[src/rtl/mul_wb_merge.sv]
// Merges multiply-pipe results with ALU results onto the single register-file write port.
// ALU writes always win; multiply results that lose arbitration wait in a small in-order FIFO.
module mul_wb_merge #(
    parameter int unsigned W     = 32,
    parameter int unsigned DEPTH = 2
) (
    input  logic         clk,
    input  logic         reset,
    input  logic         mul_valid,
    input  logic [W-1:0] mul_result,
    input  logic         mul_zero,
    input  logic         mul_overflow,
    input  logic [4:0]   mul_dst,
    output logic         mul_stall,
    input  logic         alu_valid,
    input  logic [W-1:0] alu_result,
    input  logic [4:0]   alu_dst,
    output logic         wb_en,
    output logic [W-1:0] wb_data,
    output logic [4:0]   wb_dst,
    output logic         wb_zero,
    output logic         ovf_exc,
    output logic [4:0]   ovf_dst
);

    localparam int unsigned AW = $clog2(DEPTH);
    localparam logic [AW:0] FULL = (AW+1)'(DEPTH);
    localparam logic [AW:0] ONE  = (AW+1)'(1);

    logic [W-1:0] fifo_data [DEPTH];
    logic         fifo_zero [DEPTH];
    logic [4:0]   fifo_dst  [DEPTH];

    logic [AW-1:0] rd_ptr;
    logic [AW-1:0] wr_ptr;
    logic [AW:0]   count;

    logic accept;
    logic mul_keep;
    logic mul_ovf;
    logic alu_write;
    logic fifo_nonempty;
    logic pop;
    logic bypass;
    logic push;

    // Stall comes from the registered count, so a pop from a full FIFO frees space next cycle.
    assign mul_stall = (count == FULL);

    always_comb begin
        accept        = mul_valid && !mul_stall;
        mul_keep      = accept && (mul_dst != '0) && !mul_overflow;
        mul_ovf       = accept && (mul_dst != '0) && mul_overflow;
        alu_write     = alu_valid && (alu_dst != '0);
        fifo_nonempty = (count != '0);
        pop           = !alu_write && fifo_nonempty;
        bypass        = !alu_write && !fifo_nonempty && mul_keep;
        push          = mul_keep && !bypass;
    end

    always_ff @(posedge clk) begin
        if (push) begin
            fifo_data[wr_ptr] <= mul_result;
            fifo_zero[wr_ptr] <= mul_zero;
            fifo_dst[wr_ptr]  <= mul_dst;
        end
    end

    always_ff @(posedge clk) begin
        if (reset) begin
            rd_ptr <= '0;
            wr_ptr <= '0;
            count  <= '0;
        end else begin
            if (push) begin
                wr_ptr <= wr_ptr + 1'b1;
            end
            if (pop) begin
                rd_ptr <= rd_ptr + 1'b1;
            end
            case ({push, pop})
                2'b10:   count <= count + ONE;
                2'b01:   count <= count - ONE;
                default: count <= count;
            endcase
        end
    end

    // Write port: ALU, then queued head, then bypass; data/dst/zero hold when idle.
    always_ff @(posedge clk) begin
        if (reset) begin
            wb_en   <= 1'b0;
            wb_data <= '0;
            wb_dst  <= '0;
            wb_zero <= 1'b0;
        end else if (alu_write) begin
            wb_en   <= 1'b1;
            wb_data <= alu_result;
            wb_dst  <= alu_dst;
            wb_zero <= (alu_result == '0);
        end else if (pop) begin
            wb_en   <= 1'b1;
            wb_data <= fifo_data[rd_ptr];
            wb_dst  <= fifo_dst[rd_ptr];
            wb_zero <= fifo_zero[rd_ptr];
        end else if (bypass) begin
            wb_en   <= 1'b1;
            wb_data <= mul_result;
            wb_dst  <= mul_dst;
            wb_zero <= mul_zero;
        end else begin
            wb_en   <= 1'b0;
        end
    end

    always_ff @(posedge clk) begin
        if (reset) begin
            ovf_exc <= 1'b0;
            ovf_dst <= '0;
        end else begin
            ovf_exc <= mul_ovf;
            if (mul_ovf) begin
                ovf_dst <= mul_dst;
            end
        end
    end

endmodule

[config.mk]
export PLATFORM = ihp-sg13g2
export DESIGN_NAME = mul_wb_merge
export DESIGN_NICKNAME = d
export VERILOG_FILES = /design/src/rtl/mul_wb_merge.sv
export SDC_FILE = /design/constraint.sdc
export NUM_CORES = 1
export LEC_CHECK = 0
export BUFFER_PORTS_ARGS = -buffer_cell sg13g2_buf_4
export CAP_MARGIN = 20
export CORE_MARGIN = 20
export CORE_UTILIZATION = 30
export DETAILED_ROUTE_END_ITERATION = 10
export PLACE_DENSITY_LB_ADDON = 0.15
export SETUP_SLACK_MARGIN = 0.1
export SLEW_MARGIN = 20
export SYNTH_ARGS = -nofsm -noshare
export SYNTH_HDL_FRONTEND = slang
export SYNTH_SLANG_ARGS = --single-unit
[constraint.sdc]
create_clock -name clk -period 1.7 [get_ports clk]
set_input_delay 0.34 -clock clk [delete_from_list [all_inputs] [get_ports clk]]
set_output_delay 0.34 -clock clk [all_outputs]
set_load 0.01 [all_outputs]
==> results of run 1 <==
## cell usage after synthesis (8+ instances only)
library cell    n
nor2_1         49
nand3_1         8
buf_1          24
mux2_1         92
o21ai_1        39
a221oi_1       38
buf_2          10
nor2b_1        27
nor3_1         28
buf_8          11
a22oi_1        10
dfrbpq_1      126
a21oi_1        48
nor4_1          9
## report_power, final
part	switching, mW	total [mW]	internal [mW]
Sequential	0.190	4.92	4.73
Clock	1.11	3.89	2.79
Combinational	0.447	1.06	0.610
## worst register-to-register path: cells and delay by family, from the launching register on
family                 cells  stage delay (ps)
DFF                        1              250
muxes                      1              230
and+or+nand+nor            3              620
buffers and inverters      1              210
## placed cells by master, fill, tap and decap left out, drive strengths merged
master  count
or2         3
nand2b      6
inv         9
nor2       52
a21oi      50
nand3       8
a221oi     38
buf       254
or3         2
tiehi     126
nand2       8
xnor2       2
nor3       29
a22oi      10
o21ai      39
mux2       92
nand4       3
dfrbpq    126
and2        5
nor2b      27
nor4       10
a21o        6
## sequential cells by signal, summed over array words and instances (netlist names), named ones only
name / flops
fifo_data: 64
count: 2
ovf_exc: 1
wb_en: 1
wb_zero: 1
wb_dst: 5
wb_data: 32
fifo_dst: 10
ovf_dst: 5
rd_ptr: 1
fifo_zero: 2
wr_ptr: 1
## logic make-up after synthesis
family	after synthesis	share of synthesized area, %
multiplexers	92	14.5
flip-flops	126	53.6
XOR/XNOR	2	0.252
AND/OR/NAND/NOR	153	11.7
other	1	0.0630
buffers and inverters	60	6.43
AO/OA/AOI/OAI	143	13.5
## routing by layer
layer / vias to the layer above / wire length, microns
Metal5: - / 0
Metal4: 0 / 389
Metal3: 60 / 13000
Metal2: 2373 / 14200
Metal1: 2736 / -
## layout make-up
type / instances / share of cell area, %
clock inverter: 2 / 0.0691
tie: 126 / 5.81
multi-input combinational: 390 / 29.2
timing repair buffer: 205 / 15.9
clock buffer: 49 / 9.55
sequential: 126 / 39.2
inverter: 7 / 0.242
## worst paths after layout
| kind | start | endpoint | slack, ps | depth (start not counted) |
|---|---|---|---|---|
| worst max-delay path | count[0]$_SDFFE_PP0P_ | mul_stall | 240 | 4 |
| worst min-delay path | reset | count[1]$_SDFFE_PP0P_ | 140 | 2 |
| worst max register to register | count[0]$_SDFFE_PP0P_ | ovf_dst[4]$_SDFFE_PP0P_ | 280 | 5 |
| worst min register to register | wb_data[2]$_SDFFE_PP0P_ | wb_data[2]$_SDFFE_PP0P_ | 310 | 2 |
## metrics by stage
step	cells	hold slack (ps)	total power [mW]	worst slack (ps)
3_3_place_gp	854	305	5.98	119
5_1_grt	905	101	10.2	141
2_1_floorplan	702	292	5.55	443
4_1_cts	905	105	9.93	224
3_5_place_dp	854	307	6.01	92.7
6_report	905	135	9.87	242
==> impl_metrics.yaml, run 1 <==
run_status:
  status: "finished with violations"
  violations: "fanout limit"
timing:
  period_share_pct: 85.7
  finalSetupViolations: 0
  setup-tns-final_ps: 0
  slew_violations: 0
  finalHoldViolations: 0
  drv_fanout: 1
  min_period_ps: 1460
  max_slew.worst_pin.slew_ps: 454
  fmax_ghz: 0.686
  clock_skew_ps: 10.1
  rsz0062_at_grt: "false"
  relSlewSlack_pct: 81.9
global_routing:
  use_metal2_pct: 15.8
  grt_pass1_wl_microns: 41900
  antenna_found_initial: 0
  grt_max_degree: 17
  top_usage_layer: "Metal2"
  grt_remaining_overflow: 0
  metal3_usage_pct: 11.5
  grt_pass1_vias: 5791
  use_metal4_pct: 0.0553
  grt_usage_pct: 6.75
detailed_routing:
  drt-initial-drc-count: 218
  drcViolationCount: 0
  ant_nets: 0
  first_pass_iters: 4
  drt-wirelength-per-cell_microns: 30.5
  drt_wl_total_microns: 27600
  vias_per_cell: 5.71
  num_vias: 5169
floorplanning:
  dieArea_sq_um: 55700
  core-area_sq_um: 37700
  pin_count: 126
  rows: 51
  taps: 0
  die_x_microns: 236
  start_util_pct: 30.6
  dieHeight_microns: 236
yosys:
  avgSynthCellArea_sq_um: 20.0
  syn_area_sq_um: 11500
  yosysSeqAreaShare_pct: 53.6
  synthFlopType: "dfrbpq_1"
  synth_top_area_share_pct: 53.6
  synth.largest_area_cell: "dfrbpq_1"
  yosys_warnings: 1
  synth_cell_types: 31
  synth_area_leaders: "dfrbpq_1 54%, mux2_1 14%, a221oi_1 4.8%"
  ys_ff_latch: 126
  syn_inst: 577
cts:
  cts-hold-fix-buffers: 0
  cts_buffer_depth: 3
  cts_resized: 0
  path_clk_slew_ps: 30
  cts_setup_buffers: 0
  insertion_delay_ps: 370
  cts_tree: "done"
  cts_num_sinks: 126
  htreeDepth: 5
  cts-root-buf: "buf_8"
  cts_buffers: 49
layout:
  final_util_pct: 41.8
  syn2layout_area_growth_pct: 36.7
  fin_area_sq_um: 15700
  drive_gt1_share_pct: 22.3
  multi_input_comb_area_sq_um: 4600
  seq_area_sq_um: 6170
  final_nets: 985
  num-fill-cells: 2275
  n_antenna_cell: 0
worst_setup_path:
  crit_chain: "inv_1, nand2_2, inv_1, buf_4"
  crit_top_cell: "inv_1"
  path_class: "reg2out"
  crit_path_end_kind: "output port"
  cpMaxStageDelayCell: "dfrbpq_1"
  crit_path_start_kind: "register"
  required_ps: 1360
  critical_path.max_stage_delay_ps: 230
  worstPathArrival_ps: 1120
  critPathBufInv: 3
  critPathTopFamily: "buffers and inverters"
  worst-path-max-fanout: 7
power_and_ir_drop:
  p_leak_nw: 1480
  powerDensity_nw_per_um2: 627
  ir_worst_vdd_mv: 6.23
flow_run:
  maxCapViolCount: 0
place:
  dp_hpwl_microns: 22000
  postPlaceCellArea_sq_um: 14200
  place.gp.congestion: 0.509
  io_buffers: 125
worst_hold_path:
  hold_class: "in2reg"
(Power assumes the default switching activity.)
==> inputs of run 2 (changes only) <==
CORE_UTILIZATION = 55   (was 30)
SKIP_LAST_GASP = 1   (was unset)
==> run 2 against run 1 <==
Against the previous run:
- the flow still finishes with violations (fanout limit)
- sequential power barely moved
- critical path depth did not move
- utilization rose by 36 points
- clock skew fell by 5.8 ps
- setup slack improved by 110 ps
- combinational power barely moved
- critical path type unchanged
- critical endpoint unchanged
- largest power group unchanged
==> impl_metrics.yaml, run 2 (same netlist as run 1, synthesis figures left out) <==
timing:
  drv_fanout: 1
  min_period_ps: 1340
  rsz0062_at_grt: "false"
  slew_violations: 0
  clock_skew_ps: 4.36
  period_share_pct: 79.0
  setup-tns-final_ps: 0
  finalSetupViolations: 0
  finalHoldViolations: 0
  max_slew.worst_pin.slew_ps: 246
  relSlewSlack_pct: 90.2
  fmax_ghz: 0.745
layout:
  drive_gt1_share_pct: 22.0
  final_nets: 979
  regMostFlops: "fifo_data"
  final_cell_mix: "126 x dfrbpq_1, 126 x tiehi, 125 x buf_4"
  n_antenna_cell: 0
  syn2layout_area_growth_pct: 36.0
  reg_top3: "fifo_data (64), wb_data (32), fifo_dst (10)"
  largest_register_ffs: 64
  num-fill-cells: 809
global_routing:
  grt_remaining_overflow: 0
  antenna_found_initial: 0
  grt_pass1_wl_microns: 39400
  grt_max_degree: 17
  grt_pass1_vias: 5582
  grt_usage_pct: 10.3
worst_setup_path:
  cpMaxStageDelayCell: "dfrbpq_1"
  reg2reg_depth: 7
  worst-path-max-fanout: 7
  crit_top_cell: "inv_1"
  worst_r2r_endpoint: "fifo_data[0][4]$_DFFE_PP_"
  critPathTopFamily: "buffers and inverters"
  crit_path_end_kind: "output port"
  critPathBufInv: 3
  crit_path_start_kind: "register"
  worstPathArrival_ps: 1000
  r2r_start: "count[0]$_SDFFE_PP0P_"
  crit_chain: "inv_1, nand2_2, inv_1, buf_4"
  critical_path.max_stage_delay_ps: 230
  required_ps: 1360
  path_class: "reg2out"
  rrSetupSlack_ps: 360
detailed_routing:
  ant_nets: 0
  drt-initial-drc-count: 427
  first_pass_iters: 4
  vias_per_cell: 5.94
  num_vias: 5339
  wl_metal2_microns: 14000
  wl_metal4_microns: 823
  wl_metal3_microns: 11300
  drt_wl_total_microns: 26200
  drt-wirelength-per-cell_microns: 29.1
  drcViolationCount: 0
floorplanning:
  taps: 0
  die_x_microns: 185
  core-area_sq_um: 20200
  dieHeight_microns: 185
  start_util_pct: 57.0
  dieArea_sq_um: 34100
  pin_count: 126
  rows: 37
cts:
  cts_resized: 0
  cts_setup_buffers: 0
  path_clk_slew_ps: 20
  cts-root-buf: "buf_8"
  cts_num_sinks: 126
  htreeDepth: 5
  insertion_delay_ps: 360
  cts_tree: "done"
  cts-hold-fix-buffers: 0
  cts_buffer_depth: 3
  cts_buffers: 49
place:
  dp_hpwl_microns: 20200
  place.gp.congestion: 0.504
  io_buffers: 125
power_and_ir_drop:
  ir_worst_vdd_mv: 17.8
  p_leak_nw: 420
  powerDensity_nw_per_um2: 630
  total_power_mw: 9.87
worst_hold_path:
  min_to: "count[1]$_SDFFE_PP0P_"
  hold_start: "reset"
  hold_depth: 2
  hold_class: "in2reg"
run_status:
  violations: "fanout limit"
  status: "finished with violations"
flow_run:
  maxCapViolCount: 0
run 2: cell count changes in the layout (fill, tap and decap cells not counted):
cell	delta
buf_4	-3
buf_1	-2
buf_8	-1
run 2: per-stage QoR:
| stage | hold WS (ps) | worst slack (ps) | std cells | area [sq um] | utilization, % |
|---|---|---|---|---|---|
| after global routing | 124 | 281 | 899 | 15700 | 77.5 |
| after detailed placement | 307 | 21.6 | 848 | 14100 | 70.0 |
| after CTS | 127 | 326 | 899 | 15700 | 77.5 |
| after floorplan | 292 | 443 | 702 | 12400 | - |
| after global placement | 300 | 61.2 | 848 | 14100 | 70.0 |
| final | 137 | 357 | 899 | 15700 | 77.5 |
run 2: area by class of cell:
type,instances,area (sq um),share of cell area [%]
Sequential cell,126,6170,39.4
Multi-Input combinational cell,390,4600,29.4
Timing Repair Buffer,199,2420,15.5
Clock buffer,49,1500,9.60
Tie cell,126,914,5.84
Inverter,7,38.1,0.243
Clock inverter,2,10.9,0.0695
run 2: worst max-delay path by stage:
stage | depth (start not counted) | to | startpoint | slack, ps
finish | 4 | mul_stall | count[0]$_SDFFE_PP0P_ | 360
global route | 7 | fifo_data[0][4]$_DFFE_PP_ | count[0]$_SDFFE_PP0P_ | 280
CTS | 4 | mul_stall | count[0]$_SDFFE_PP0P_ | 330
detailed placement | 9 | wb_data[9]$_SDFFE_PP0P_ | alu_dst[3] | 20
global placement | 9 | wb_data[9]$_SDFFE_PP0P_ | alu_dst[3] | 60
floorplan | 8 | fifo_data[0][22]$_DFFE_PP_ | alu_dst[3] | 440
run 2: where the power goes:
part,total [mW],switching (mW),internal (mW)
Combinational,1.06,0.450,0.607
Sequential,4.93,0.203,4.73
Clock,3.88,1.10,2.79
Total,9.87,1.75,8.12
run 2: metal layers:
metal	part of all wire, %	track usage, %	vias up
Metal1	-	-	2732
Metal2	54	26.5	2478
Metal3	43	16.0	127
Metal4	3.1	0.106	2
Metal5	0.11	0	-
==> inputs of run 3 (changes only) <==
ABC_AREA = 1   (was unset)
CORE_UTILIZATION = 51   (was 55)
clock period = 1.2 ns   (was 1.7 ns; I/O delays follow)
==> run 3 against run 2 <==
Against the previous run:
- the flow still finishes with violations (fanout limit)
- setup slack got worse by 350 ps
- non-clock buffer count grew 79
- first-iteration DRC count fell by 32%
- utilization grew 3.5 points
- register-to-register slack got worse by 350 ps
- final cell count grew 37%
- sequential cell count is the same
- critical path depth up 5
- area after synthesis increased by 3.6%
- global-route usage down 0.72 points
- combinational power grew 95%
- die area up 9.1%
- critical path type is now reg2reg
- critical endpoint is now fifo_data[1][29]$_DFFE_PP_
==> impl_metrics.yaml, run 3 <==
yosys:
  syn_area_sq_um: 11900
  synth_area_leaders: "dfrbpq_1 52%, nand2_1 14%, o21ai_1 8.5%"
  syn_inst: 831
  synth_common_cells: "235 x nand2_1, 126 x dfrbpq_1, 112 x o21ai_1"
  ys_ff_latch: 126
  synth.largest_area_cell: "dfrbpq_1"
  synth_top_area_share_pct: 51.7
  synth_cell_types: 21
  yosys_warnings: 1
  yosysSeqAreaShare_pct: 51.7
  avgSynthCellArea_sq_um: 14.4
  synth.most_common_cell: "nand2_1"
  synthFlopType: "dfrbpq_1"
worst_setup_path:
  path_class: "reg2reg"
  worst-path-max-fanout: 7
  crit_path_start_kind: "register"
  crit_path_end_kind: "register"
  rrSetupSlack_ps: 10
  worstPathArrival_ps: 1410
  required_ps: 1420
run_status:
  status: "finished with violations"
  violations: "fanout limit"
cts:
  cts_buffers: 49
  cts_num_sinks: 126
  cts_buffer_depth: 3
  cts_tree: "done"
  path_clk_slew_ps: 30
  cts-root-buf: "buf_8"
  htreeDepth: 5
  insertion_delay_ps: 370
detailed_routing:
  drcViolationCount: 0
  ant_nets: 0
  num_vias: 6363
  vias_per_cell: 5.16
  drt-wirelength-per-cell_microns: 22.6
  drt-initial-drc-count: 290
  drt_wl_total_microns: 27900
  first_pass_iters: 4
floorplanning:
  die_x_microns: 193
  taps: 0
  rows: 39
  dieArea_sq_um: 37200
  dieHeight_microns: 193
  core-area_sq_um: 22500
  pin_count: 126
  start_util_pct: 53.0
timing:
  period_share_pct: 99.0
  min_period_ps: 1190
  slew_violations: 0
  fmax_ghz: 0.842
  finalHoldViolations: 0
  drv_fanout: 1
  clock_skew_ps: 9.08
  relSlewSlack_pct: 93.0
  setup-tns-final_ps: 0
  rsz0062_at_grt: "true"
  finalSetupViolations: 0
  max_slew.worst_pin.slew_ps: 176
global_routing:
  grt_usage_pct: 9.62
  grt_max_degree: 17
  antenna_found_initial: 0
  grt_pass1_wl_microns: 40800
  grt_pass1_vias: 6552
  grt_remaining_overflow: 0
layout:
  final_nets: 1314
  final_cell_mix: "157 x nand2_1, 137 x buf_4, 126 x tiehi"
  final_common_cell: "nand2_1"
  n_antenna_cell: 0
  regMostFlops: "fifo_data"
  fin_cells: 1234
  syn2layout_area_growth_pct: 52.7
  final_util_pct: 81.0
  largest_register_ffs: 64
  fin_area_sq_um: 18200
  drive_gt1_share_pct: 29.6
  reg_top3: "fifo_data (64), wb_data (32), fifo_dst (10)"
place:
  postPlaceCellArea_sq_um: 15500
  place_inst: 1145
  io_buffers: 125
  place.gp.congestion: 0.550
  dp_hpwl_microns: 20000
flow_run:
  maxCapViolCount: 0
power_and_ir_drop:
  p_leak_nw: 440
  total_power_mw: 14.7
  powerDensity_nw_per_um2: 808
  ir_worst_vdd_mv: 15.7
worst_hold_path:
  hold_class: "in2reg"
-- run 3: cell count changes in the layout (fill, tap and decap cells not counted), sizes merged, moves of 38 or more --
cell    change
nand2b     +55
nand2     +230
buf        +79
a221oi     -38
nor2       +48
mux2       -88
inv        +45
o21ai      +73
-- run 3: metrics by stage --
| stage | worst slack (ps) | hold WS (ps) |
|---|---|---|
| finish | 11.9 | 33.9 |
| global route | -83.8 | 8.66 |
| CTS | 58.2 | 15.3 |
| detailed placement | -198 | 280 |
| global placement | -139 | 274 |
| floorplan | 33.6 | 263 |
-- run 3: kinds of logic after synthesis --
kind of cell / after synthesis / synth area share [%]
AOI/OAI and AO/OA: 144 / 11.0
buffers and inverters: 103 / 7.00
DFF: 126 / 51.7
muxes: 4 / 0.608
other: 1 / 0.0608
and+or+nand+nor: 453 / 29.6
-- run 3: power by group --
part	internal [mW]	switching, mW	total [mW]
combinational	1.11	0.968	2.07
clock	3.95	1.63	5.58
sequential	6.78	0.285	7.07
total	11.8	2.88	14.7
-- run 3: critical path, cell delays in order, from the launching register on --
cell and delay [ps]:
dfrbpq_2 180, inv_2 30, nor2_2 40, nor2b_2 70, nand3_1 140, nor2_2 120, nand2_2 120, buf_8 120
buf_16 80, o21ai_1 130
-- run 3: final timing paths --
path,start,endpoint,cells past startpoint
worst min-delay path,reset,wr_ptr$_SDFFE_PP0P_,2
worst max-delay path,count[1]$_SDFFE_PP0P_,fifo_data[1][29]$_DFFE_PP_,9
worst min register to register,fifo_data[1][25]$_DFFE_PP_,fifo_data[1][25]$_DFFE_PP_,2
worst max register to register,count[1]$_SDFFE_PP0P_,fifo_data[1][29]$_DFFE_PP_,9
-- run 3: what timing repair did --
action | in CTS | in global routing
endpoints found under the hold margin | 0 | 0
endpoints found under the setup margin | 102 | 123
hold buffers | 0 | 0
gates resized for setup | 42 | 113
setup buffers | 22 | 16
pin swaps | 16 | 30
-- run 3: final cells by class --
type,count,area (sq um)
clock buffers,49,1500
clock inverters,2,10.9
fillers,905,4280
inverters,52,290
multi-input cells,601,5240
flip-flops and latches,126,6180
tie cells,126,914
repair buffers,278,4080
-- run 3: metal layers --
layer	GRT usage, %	routed length [microns]	vias up
Metal5	0	0	-
Metal4	0.0967	842	0
Metal3	15.6	12100	163
Metal2	23.7	15000	2781
Metal1	-	-	3419
